[config.mk]
export PLATFORM = ihp-sg13g2
export DESIGN_NAME = config_chain_writer
export DESIGN_NICKNAME = d
export VERILOG_FILES = /design/src/rtl/config_chain_writer_pkg.sv /design/src/rtl/config_chain_writer_clk_divider.sv /design/src/rtl/config_chain_writer.sv
export SDC_FILE = /design/constraint.sdc
export NUM_CORES = 1
export LEC_CHECK = 0
export BUFFER_PORTS_ARGS = -buffer_cell sg13g2_buf_2
export CAP_MARGIN = 20
export CORE_ASPECT_RATIO = 0.5
export CORE_MARGIN = 20
export CORE_UTILIZATION = 55
export CTS_BUF_LIST = sg13g2_buf_16
export CTS_CLUSTER_SIZE = 6
export DETAILED_ROUTE_END_ITERATION = 10
export GPL_TIMING_DRIVEN = 0
export PLACE_DENSITY = 0.76
export SYNTH_ARGS = -nofsm -noshare
export SYNTH_HDL_FRONTEND = slang
export SYNTH_SLANG_ARGS = --single-unit
[constraint.sdc]
create_clock -name clk_i -period 3.82 [get_ports clk_i]
set_input_delay 0.382 -clock clk_i [delete_from_list [all_inputs] [get_ports clk_i]]
set_output_delay 0.382 -clock clk_i [all_outputs]
set_load 0.01 [all_outputs]
[src/rtl/config_chain_writer_pkg.sv]
// Shared constants and types for the configuration shift-chain master.
package config_chain_writer_pkg;

  localparam int CFG_WORD_LENGTH       = 16;
  localparam int CFG_WORDS_PER_SYNAPSE = 4;
  localparam int CFG_SYNAPSES_PER_CHAIN = 2;
  localparam int CFG_CLK_DIV_DEFAULT   = 2;

  typedef logic [CFG_WORD_LENGTH-1:0] fp_t;

  // Number of config words in a chain of n_syn synapse blocks.
  function automatic int chain_length(input int n_syn);
    return n_syn * CFG_WORDS_PER_SYNAPSE;
  endfunction

  localparam int CFG_CHAIN_LENGTH = chain_length(CFG_SYNAPSES_PER_CHAIN);

  typedef enum logic [1:0] {
    ST_IDLE = 2'd0,
    ST_LOW  = 2'd1,
    ST_HIGH = 2'd2
  } cfg_state_e;

endpackage

[src/rtl/config_chain_writer_clk_divider.sv]
// Phase timer for data_clk: while enabled, ticks once every CLK_DIV cycles.
// Reloads whenever disabled so each shift starts with a full LOW phase.
module cfg_clk_divider
  import config_chain_writer_pkg::*;
#(
  parameter int CLK_DIV = CFG_CLK_DIV_DEFAULT
) (
  input  logic clk_i,
  input  logic rst_ni,
  input  logic en_i,
  output logic tick_o
);

  localparam int CW = $clog2(CLK_DIV + 1);
  localparam logic [CW-1:0] RELOAD = CW'(CLK_DIV - 1);

  logic [CW-1:0] cnt_q, cnt_d;

  assign tick_o = en_i && (cnt_q == '0);

  // Down-counter: reload on terminal count or when idle, else decrement.
  always_comb begin
    cnt_d = cnt_q - 1'b1;
    if (!en_i || tick_o) cnt_d = RELOAD;
  end

  // Counter register.
  always_ff @(posedge clk_i or negedge rst_ni) begin
    if (!rst_ni) cnt_q <= RELOAD;
    else         cnt_q <= cnt_d;
  end

endmodule

[src/rtl/config_chain_writer.sv]
// Head of a config shift chain: buffers CHAIN_LENGTH host words, then shifts
// them out in write order with a divided data_clk.
//
// state  | meaning
// IDLE   | accepting host words, waiting for start
// LOW    | data_clk low, data_in presents word[idx]
// HIGH   | data_clk high, data_in held stable
module config_chain_writer
  import config_chain_writer_pkg::*;
#(
  parameter int WORD_LENGTH  = CFG_WORD_LENGTH,
  parameter int CHAIN_LENGTH = CFG_CHAIN_LENGTH,
  parameter int CLK_DIV      = CFG_CLK_DIV_DEFAULT
) (
  input  logic                   clk_i,
  input  logic                   rst_ni,
  input  logic                   wr_valid_i,
  input  logic [WORD_LENGTH-1:0] wr_data_i,
  output logic                   wr_ready_o,
  input  logic                   start_i,
  output logic                   busy_o,
  output logic                   done_o,
  output logic                   start_err_o,
  output logic                   cfg_data_clk_o,
  output logic [WORD_LENGTH-1:0] cfg_data_in_o
);

  localparam int CW = $clog2(CHAIN_LENGTH + 1);
  localparam int AW = (CHAIN_LENGTH > 1) ? $clog2(CHAIN_LENGTH) : 1;
  localparam logic [CW-1:0] FULL = CW'(CHAIN_LENGTH);
  localparam logic [CW-1:0] LAST = CW'(CHAIN_LENGTH - 1);

  cfg_state_e             state_q, state_d;
  logic [CW-1:0]          count_q, count_d;
  logic [CW-1:0]          idx_q, idx_d;
  logic [WORD_LENGTH-1:0] buf_q [CHAIN_LENGTH];
  logic [WORD_LENGTH-1:0] data_in_q, data_in_d;
  logic                   data_clk_q, data_clk_d;
  logic                   done_q, done_d;
  logic                   err_q, err_d;
  logic                   idle, wr_en, phase_end;

  assign idle           = (state_q == ST_IDLE);
  assign wr_ready_o     = idle && (count_q < FULL);
  assign wr_en          = wr_valid_i && wr_ready_o;
  assign busy_o         = !idle;
  assign done_o         = done_q;
  assign start_err_o    = err_q;
  assign cfg_data_clk_o = data_clk_q;
  assign cfg_data_in_o  = data_in_q;

  cfg_clk_divider #(.CLK_DIV(CLK_DIV)) u_clk_div (
    .clk_i  (clk_i),
    .rst_ni (rst_ni),
    .en_i   (!idle),
    .tick_o (phase_end)
  );

  // Word buffer, filled in write order; no reset needed since count gates use.
  always_ff @(posedge clk_i) begin
    if (wr_en) buf_q[count_q[AW-1:0]] <= wr_data_i;
  end

  // Next-state and output decode. Start is judged on the pre-write count.
  always_comb begin
    state_d    = state_q;
    count_d    = count_q;
    idx_d      = idx_q;
    data_in_d  = data_in_q;
    data_clk_d = data_clk_q;
    done_d     = 1'b0;
    err_d      = 1'b0;
    if (wr_en) count_d = count_q + 1'b1;
    unique case (state_q)
      ST_IDLE: begin
        if (start_i) begin
          if (count_q == FULL) begin
            state_d    = ST_LOW;
            idx_d      = '0;
            data_in_d  = buf_q[0];
            data_clk_d = 1'b0;
          end else begin
            err_d = 1'b1;
          end
        end
      end
      ST_LOW: begin
        if (phase_end) begin
          state_d    = ST_HIGH;
          data_clk_d = 1'b1;
        end
      end
      ST_HIGH: begin
        if (phase_end) begin
          data_clk_d = 1'b0;
          if (idx_q < LAST) begin
            idx_d     = idx_q + 1'b1;
            data_in_d = buf_q[idx_d[AW-1:0]];
            state_d   = ST_LOW;
          end else begin
            state_d = ST_IDLE;
            done_d  = 1'b1;
            count_d = '0;
            idx_d   = '0;
          end
        end
      end
      default: state_d = ST_IDLE;
    endcase
  end

  // State and registered-output flops; reset forces data_clk low at once.
  always_ff @(posedge clk_i or negedge rst_ni) begin
    if (!rst_ni) begin
      state_q    <= ST_IDLE;
      count_q    <= '0;
      idx_q      <= '0;
      data_in_q  <= '0;
      data_clk_q <= 1'b0;
      done_q     <= 1'b0;
      err_q      <= 1'b0;
    end else begin
      state_q    <= state_d;
      count_q    <= count_d;
      idx_q      <= idx_d;
      data_in_q  <= data_in_d;
      data_clk_q <= data_clk_d;
      done_q     <= done_d;
      err_q      <= err_d;
    end
  end

endmodule

### Word level (Yosys, flattened, before mapping)

Memory sizes are Yosys's and may differ from the RTL's.
Cells that the tools add are included.

* multiplexer cells: 34
* shift operators: 0
* bitwise gates (word level): 0
* magnitude comparators: 2
* divide/modulo/power cells: 0
* eq/ne operators: 8
* add/sub/neg operators: 3
* $mul: 0
* reduce and logical (&&, ||, !) cells: 13

Operator list (count)
* two-way mux 16 bit: 4
* two-way mux 4 bit: 8
* case mux 16 bit (2 select lines): 1
* two-way mux 1 bit: 13
* two-way mux 2 bit: 5
* AND reduction 5 bit: 2
* adder 4 x 1 -> 4 bit, second input constant: 2
* case mux 4 bit (2 select lines): 1
* AND reduction 4 bit: 2
* != test 2 x 1 -> 1 bit, second input constant: 3
* case mux 2 bit (3 select lines): 1
* == test 4 bit, second input constant: 1
* zero test 2 bit: 2
* < comparator 4 x 3 -> 1 bit, second input constant: 1
* < comparator 4 bit, second input constant: 1
* != test 2 bit, second input constant: 2
* logical AND 1 bit: 3
* case mux 1 bit (3 select lines): 1
* nonzero test 3 bit: 1
* == test 2 x 1 -> 1 bit, second input constant: 1
* == test 2 bit, second input constant: 1
* nonzero test 2 bit: 1
* subtractor 2 x 1 -> 2 bit, second input constant: 1
* zero test 1 bit: 1
* logical OR 1 bit: 1

* memories kept: 1
* bits in registers: 31
* RAM bits: 128
* bits in read-only memories: 0
* output and inout bits: 21
* bits in latches: 0

Memory list
* buf_q: depth 8, width 16, read ports 2, clocked after Yosys merged registers in 0, write ports 1, RTL line config_chain_writer.sv:36 `logic [WORD_LENGTH-1:0] buf_q [CHAIN_LENGTH];`

### Depth between registers and ports, before layout

Gate-level depths: netlist of run 1.

* word-level depth: 7
* depth in mapped cells: 10
* depth with buffers taken out: 6

### Modules after synthesis

Synthesis of run 1 repeated with hierarchy kept, for this count alone.

* cells, all modules: 532
* area total of the unflattened synthesis: 13513.5 um^2

Modules (own cells, without submodules)
* config_chain_writer: cells an instance 526, sequential area each 7642.3 um^2, area each 13375.6 um^2, instances 1
* cfg_clk_divider: cells an instance 6, sequential area each 98.0 um^2, area each 137.9 um^2, instances 1

### Worst setup path after synthesis of run 1

OpenSTA, ideal clock, no wires.

* kind: register -> register
* start: reg state_q[1]
* end: mem buf_q[7][10] in the netlist's numbering
* path slack: 2.559 ns
* period minus slack after synthesis: 1.261 ns
* cell stages (with the launch flop): 10
* data arrival time: 1.139 ns
* path buffers: 4
* cells stage by stage: dfrbpq_1 buf_8 or3_2 inv_4 and3_1 buf_8 and3_1 buf_8 buf_16 mux2_1

* cells in the longest elaborated chain, start to end: 5

Ends and longest elaborated chain
* start, declared: RTL line config_chain_writer.sv:33 `cfg_state_e state_q, state_d;`
* start signal, assigned: RTL line config_chain_writer.sv:123 `state_q <= state_d;`
* zero test 2 bit: RTL line config_chain_writer.sv:43 `assign idle = (state_q == ST_IDLE);`
* logical AND 1 bit: RTL line config_chain_writer.sv:44 `assign wr_ready_o = idle && (count_q < FULL);`
* via wr_ready_o: RTL line config_chain_writer.sv:19 `output logic wr_ready_o,`
* logical AND 1 bit: RTL line config_chain_writer.sv:45 `assign wr_en = wr_valid_i && wr_ready_o;`
* two-way mux 1 bit: RTL line config_chain_writer.sv:61 `if (wr_en) buf_q[count_q[AW-1:0]] <= wr_data_i;`
* two-way mux 1 bit (implied by the code): RTL line config_chain_writer.sv:61
* end, declared: RTL line config_chain_writer.sv:36

The timed path passes the listed nets, and every way through them passes these cells.

### Worst setup path in the final report of run 1

* start: reg state_q[1]
* end: mem buf_q[2][7] in the netlist's numbering

* cells in the longest elaborated chain, start to end: 5

Ends and longest elaborated chain (RTL line)
* zero test 2 bit: config_chain_writer.sv:43
* logical AND 1 bit: config_chain_writer.sv:44
* logical AND 1 bit: config_chain_writer.sv:45
* two-way mux 1 bit: config_chain_writer.sv:61
* two-way mux 1 bit (implied by the code): config_chain_writer.sv:61

Every way passes these cells.

==> run metrics, run 1 <==
outcome finished, violations left; failing checks fanout limit; DP Cell Count roughly 830; mux cell area share after synthesis 0.198; simple-gate portion of the synthesized area 0.0816; area growth from synthesis to layout 26.7%; first-pass GRT wire length around 45 mm; vias in the first global route 5731; I/O pin cnt between 40 and 50; dpl hpwl 21.9 mm; DRC viols 0; # rows 28; max incr delay on CP roughly 0.33 ns; vias per cell roughly 6.3; CP max FO 8; n_diodes 0; Reg2Reg Capture Point buf_q[2][7]$_DFFE_PP_; f_max roughly 0.52 GHz; fin crit share 0.499; die height 152 um; nature of the critical path endpoint register; RSZ-0062 raised after global routing no; hold path startpoint start_i; WHS Path Cells 3; latest clock arrival within the worst-skew pair 0.28 ns; share of cells above drive strength 1 0.133; synthesized area 13800 sq um; Distinct cells, synth 32; post_cts resized 0; average wire per standard cell 34.6 um; core area 23600 sq um; Ys Warns 1; clk buf depth 3; Final TNS setup 0 ns; top cell type's share of synthesized area 0.562; most frequent cells in the layout dfrbpq_1 (158), mux2_1 (148), tiehi (128); HP Class input pin to register; Worst-Margin Slew just over 0.4 ns; largest family of logic cells by synthesized area multiplexers; Pwr Density 436 nW/um^2; Metal2 Wirelength 14.7 mm; GRT overflow 0; non-filler cells, final 879; #FFs+latches synth 158; root buf cell buf_16; initial antenna violation count 0; xor and xnor area share after synthesis 0.00211; Die W 264 um; CTS tree done; antenna-violating nets left 0; H-Tree Depth 5; Compound-Gate Fraction of Synth Area 0.0893; commonest non-fill, non-tap cell in the layout dfrbpq_1; post-synth top area cell dfrbpq_1; Max-cap violations 0; worst setup path startpoint state_q[1]$_DFFE_PN0P_; detailed-router iteration count before antenna repair 4; worst path required time 3.98 ns; Seq/Total Area, Yosys 0.562; Metal3 WL post-DR 14.3 mm; RR Startpoint state_q[1]$_DFFE_PN0P_; # hold bufs at CTS 0; crit path time final 1.91 ns; max-fanout violation count 1; Num CTS Buffers slightly below 50; largest net degree at the start of global routing 17; clock sinks 158; CP max stage cell buf_1; Mapped Cells between 600 and 700; Worst VDD drop 3.13 mV; Startpoint Class register; I/O Buffers 24; die area 40100 sq um; max-slew violation count 0; endpoints failing setup 0; gp weighted congestion 0.466; leakage power 548 nW; final wirelength 30.4 mm; crit-path cells buf_8 > buf_1 > or3_2 > nor3_2 > nand2_1 > nor2_2 > buf_8 > buf_8 > buf_1 > mux2_1; clk slew on worst S/H paths 0.02 ns; Overall Global Routing Usage 0.0996; top cells by area, synth dfrbpq_1 (56%), mux2_1 (20%), o21ai_1 (3.4%); fin nets 899; Crit Path Class register to register; Final Skew 0.00697 ns; Initial Util 0.583; n_taps 0; Syn Area/Cell approximately 22 sq um; DR WL Metal4 1.30 mm; Post-CTS Setup Bufs 0; 1st-iter DRT viols around 350; Crit path arrival time ~2 ns; reg2reg path depth 10; final hold viol count 0; via count 5568; Worst Hold End start_err_o$_DFF_PN0_; slack of the worst reg-to-reg path roughly 1.9 ns; crit-path most repeated cell buf_8; Slew HR 0.838
==> through the flow <==
step	util	hold slack, ns	cell area [sq um]	total power [mW]	worst slack [ns]
2_1_floorplan	-	0.252	14700	4.55	2.56
3_3_place_gp	0.631	0.267	14900	4.92	2.44
3_5_place_dp	0.644	0.271	15200	5.04	1.95
4_1_cts	0.738	0.237	17400	7.59	1.90
5_1_grt	0.738	0.261	17400	7.84	1.79
6_report	0.738	0.266	17400	7.60	1.91
==> synthesized netlist by cell type (all sizes together) <==
cell type and number:
nand3 11, nor3 20, and2 4, nand2b 12
tiehi 1, xor2 1, or3 1, xnor2 1
nand3b 7, a21oi 36, buf 68, a21o 1
a221oi 22, nand2 20, nor2 16, mux2 148
mux4 1, dfrbpq 158, inv 15, nor2b 23
and3 2, o21ai 51, nand4 7, a22oi 10
==> state kept, by name, summed over array words and instances, names as in the netlist <==
signal,flops
buf_q,128
cfg_data_clk_o,1
cfg_data_in_o,16
count_q,4
done_o,1
idx_q,3
start_err_o,1
state_q,2
u_clk_div.cnt_q,2
==> cell families after synthesis <==
kind of cell | after synthesis
flip-flops | 158
multiplexers | 149
AND/OR/NAND/NOR | 123
AO/OA/AOI/OAI | 120
buffers and inverters | 83
XOR/XNOR | 2
other | 1
==> power by group <==
group	switching, mW	total, mW	internal, mW
clock	0.671	2.53	1.86
combinational	0.718	1.51	0.792
sequential	0.280	3.56	3.29
==> critical path: cells and delay by family (launching register included) <==
kind / cells / cell delay, ns
multiplexers: 1 / 0.25
AND/OR/NAND/NOR: 4 / 0.60
buffers and inverters: 5 / 0.75
flip-flops: 1 / 0.18
==> worst max-delay path by stage <==
stage	end	slack, ns	depth (start not counted)
6_report	buf_q[2][7]$_DFFE_PP_	1.91	10
5_1_grt	buf_q[3][1]$_DFFE_PP_	1.79	12
4_1_cts	buf_q[3][1]$_DFFE_PP_	1.90	12
3_5_place_dp	buf_q[7][12]$_DFFE_PP_	1.95	11
3_3_place_gp	cfg_data_in_o[7]$_DFFE_PN0P_	2.44	5
2_1_floorplan	buf_q[7][10]$_DFFE_PP_	2.56	9
==> layout make-up <==
type                    instances  area (sq um)
plain buffers                  68           829
flip-flops and latches        158          7740
multi-input cells             394          5110
fillers                       918          6180
clock buffers                  49          2220
tie cells                     128           929
inverters                      15          87.1
clock inverters                 2          10.9
repair buffers                 65           515
==> metal layers <==
layer,up-vias,global-route usage,share of wire
Metal3,207,0.171,0.47
Metal1,2758,-,-
Metal2,2594,0.231,0.49
Metal5,-,0,0.0024
Metal4,9,0.00258,0.043
(Power assumes the default switching activity.)
==> run 2: changes to the inputs <==
- clock period: 3.82 -> 2 ns (I/O delays scaled with it)
==> run 2 against run 1 <==
  * The run still ends with fanout limit unresolved
  * Combinational power increased by 91%
  * Count of clock-buffer cells in the layout is the same
  * Non-clock buffer count did not move
  * Flip-flop and latch count unchanged
  * Via count shrank 1.4%
  * Worst setup slack got worse by 1.8 ns
  * Wire length is essentially flat
  * Cell count stayed put
  * Sequential share of layout area barely moved
  * Utilization barely moved
  * First-iteration DRC count grew 2.6%
==> run metrics, run 2 (same netlist as run 1, synthesis figures left out) <==
I/O Buffers 24 (unchanged); latest clock arrival within the worst-skew pair 0.29 ns (about the same); largest net degree at the start of global routing 17 (unchanged); Num CTS Buffers 49 (unchanged); CP max stage cell buf_1; f_max 0.526 GHz (+0.27%); non-filler cells, final 879 (unchanged); n_taps 0 (unchanged); Post-CTS Setup Bufs 0 (unchanged); Startpoint Class register; initial antenna violation count 0 (unchanged); gp weighted congestion 0.466 (unchanged); RR Startpoint state_q[1]$_DFFE_PN0P_; max-slew violation count 0 (unchanged); fillers 918 (unchanged); Crit path arrival time 2.06 ns (about the same); most frequent cells in the layout dfrbpq_1 (158), mux2_1 (148), tiehi (128); endpoints failing setup 0 (unchanged); via count 5491 (-1.4%); CTS tree done; Worst-Margin Slew 0.397 ns (-0.00790 ns); clk slew on worst S/H paths 0.02 ns (about the same); Final TNS setup 0 ns (unchanged); fin crit share 0.950 (+0.451); Min Hold Slack 0.0843 ns (-0.182 ns); # rows 28 (unchanged); fin nets 899 (unchanged); final wirelength 30.4 mm (about the same); H-Tree Depth 5 (unchanged); leakage power 548 nW (about the same); n_diodes 0 (unchanged); vias per cell 6.25 (-1.4%); CP max FO 8 (unchanged); I/O pin cnt 41 (unchanged); slack of the worst reg-to-reg path 0.1 ns (-1.81 ns); commonest non-fill, non-tap cell in the layout dfrbpq_1; nature of the critical path endpoint register; Initial Util 0.583 (unchanged); Pwr Density 833 nW/um^2 (+91%); max-fanout violation count 1 (unchanged); Top Metal Used Metal5; Metal2 Wirelength 14.8 mm (+0.56%); die area 40100 sq um (unchanged); Core Util, Final 0.738 (about the same); crit-path most repeated cell buf_8; first-pass GRT wire length 44.9 mm (unchanged); CP top delay family buffers and inverters; antenna-violating nets left 0 (unchanged); DRC viols 0 (unchanged); final hold viol count 0 (unchanged); area growth from synthesis to layout 26.7% (about the same); crit-path cells buf_8 > buf_1 > or3_2 > nor3_2 > nand2_1 > nor2_2 > buf_8 > buf_8 > buf_1 > mux2_1; failing checks fanout limit; vias in the first global route 5731 (unchanged); worst path bufs/invs 5 (unchanged); max reg flops 128 (unchanged); Metal3 WL post-DR 14.3 mm (+0.36%); outcome finished, violations left; crit path time final 1.90 ns (-0.00509 ns); die height 152 um (unchanged); hold path startpoint start_i; critical path depth 10 (unchanged); RSZ-0062 raised after global routing no; worst path required time 2.16 ns (-1.82 ns); max incr delay on CP 0.33 ns (about the same); Reg2Reg Capture Point buf_q[2][7]$_DFFE_PP_; DR WL Metal4 1.22 mm (-6.5%); reg2reg path depth 10 (unchanged); Slew HR 0.841 (+0.00315); Max-cap violations 0 (unchanged); Die W 264 um (unchanged); dpl hpwl 21.9 mm (unchanged); detailed-router iteration count before antenna repair 4 (unchanged); 1st-iter DRT viols 360 (+2.6%); Worst VDD drop 5.97 mV (+91%); average wire per standard cell 34.5 um (about the same); root buf cell buf_16; WHS Path Cells 3 (unchanged); share of cells above drive strength 1 0.135 (+0.00228); clock sinks 158 (unchanged); Final Skew 0.00555 ns (-0.00141 ns); Crit Path Class register to register; core area 23600 sq um (unchanged); Worst Hold End start_err_o$_DFF_PN0_; GRT overflow 0 (unchanged); DP Cell Count 828 (unchanged); HP Class input pin to register; Overall Global Routing Usage 0.0996 (unchanged); clk buf depth 3 (unchanged)
[run 2: area by class of cell]
type                    instances  area [sq um]  share of cell area
plain buffers                  68           829              0.0475
clock inverters                 2          10.9            0.000624
tie cells                     128           929              0.0533
multi-input cells             394          5110               0.293
clock buffers                  49          2220               0.127
flip-flops and latches        158          7740               0.444
repair buffers                 65           519              0.0297
inverters                      15          87.1             0.00499
[run 2: repair_timing]
action / CTS / global route
hold endpoints to repair: 0 / 0
setup endpoints to repair: 0 / 11
resized for setup: 0 / 2
hold buffers: 0 / 0
[run 2: how the worst max path moves through the flow]
stage                                 startpoint                            end  slack, ns
after floorplan           state_q[1]$_DFFE_PN0P_         buf_q[7][10]$_DFFE_PP_       0.74
after global placement      idx_q[2]$_DFFE_PN0P_   cfg_data_in_o[7]$_DFFE_PN0P_       0.62
after detailed placement  state_q[1]$_DFFE_PN0P_         buf_q[7][12]$_DFFE_PP_       0.13
after CTS                 state_q[1]$_DFFE_PN0P_          buf_q[3][1]$_DFFE_PP_       0.08
after global routing      state_q[1]$_DFFE_PN0P_  cfg_data_in_o[11]$_DFFE_PN0P_      0.007
final                     state_q[1]$_DFFE_PN0P_          buf_q[2][7]$_DFFE_PP_        0.1
[run 2: through the flow]
step	cell area [sq um]	total power, mW	setup slack (ns)
finish	17400	14.5	0.0998
floorplan	14700	8.69	0.739
detailed placement	15200	9.63	0.128
global placement	14900	9.40	0.617
global route	17400	15.0	0.00739
CTS	17400	14.5	0.0834
[run 2: tightest hold or removal path: stages]
cell,delay (ns)
buf_2,0.07
inv_1,0.03
nor3_1,0.04
[run 2: per-layer routing]
| metal | vias to the layer above | GRT usage |
|---|---|---|
| Metal1 | 2757 | - |
| Metal2 | 2556 | 0.231 |
| Metal3 | 176 | 0.171 |
| Metal4 | 2 | 0.00258 |
| Metal5 | - | 0 |
[run 2: where the power goes]
| group | internal (mW) | switching [mW] |
|---|---|---|
| Combinational | 1.51 | 1.37 |
| Sequential | 6.27 | 0.536 |
| Clock | 3.55 | 1.28 |
| Total | 11.3 | 3.19 |
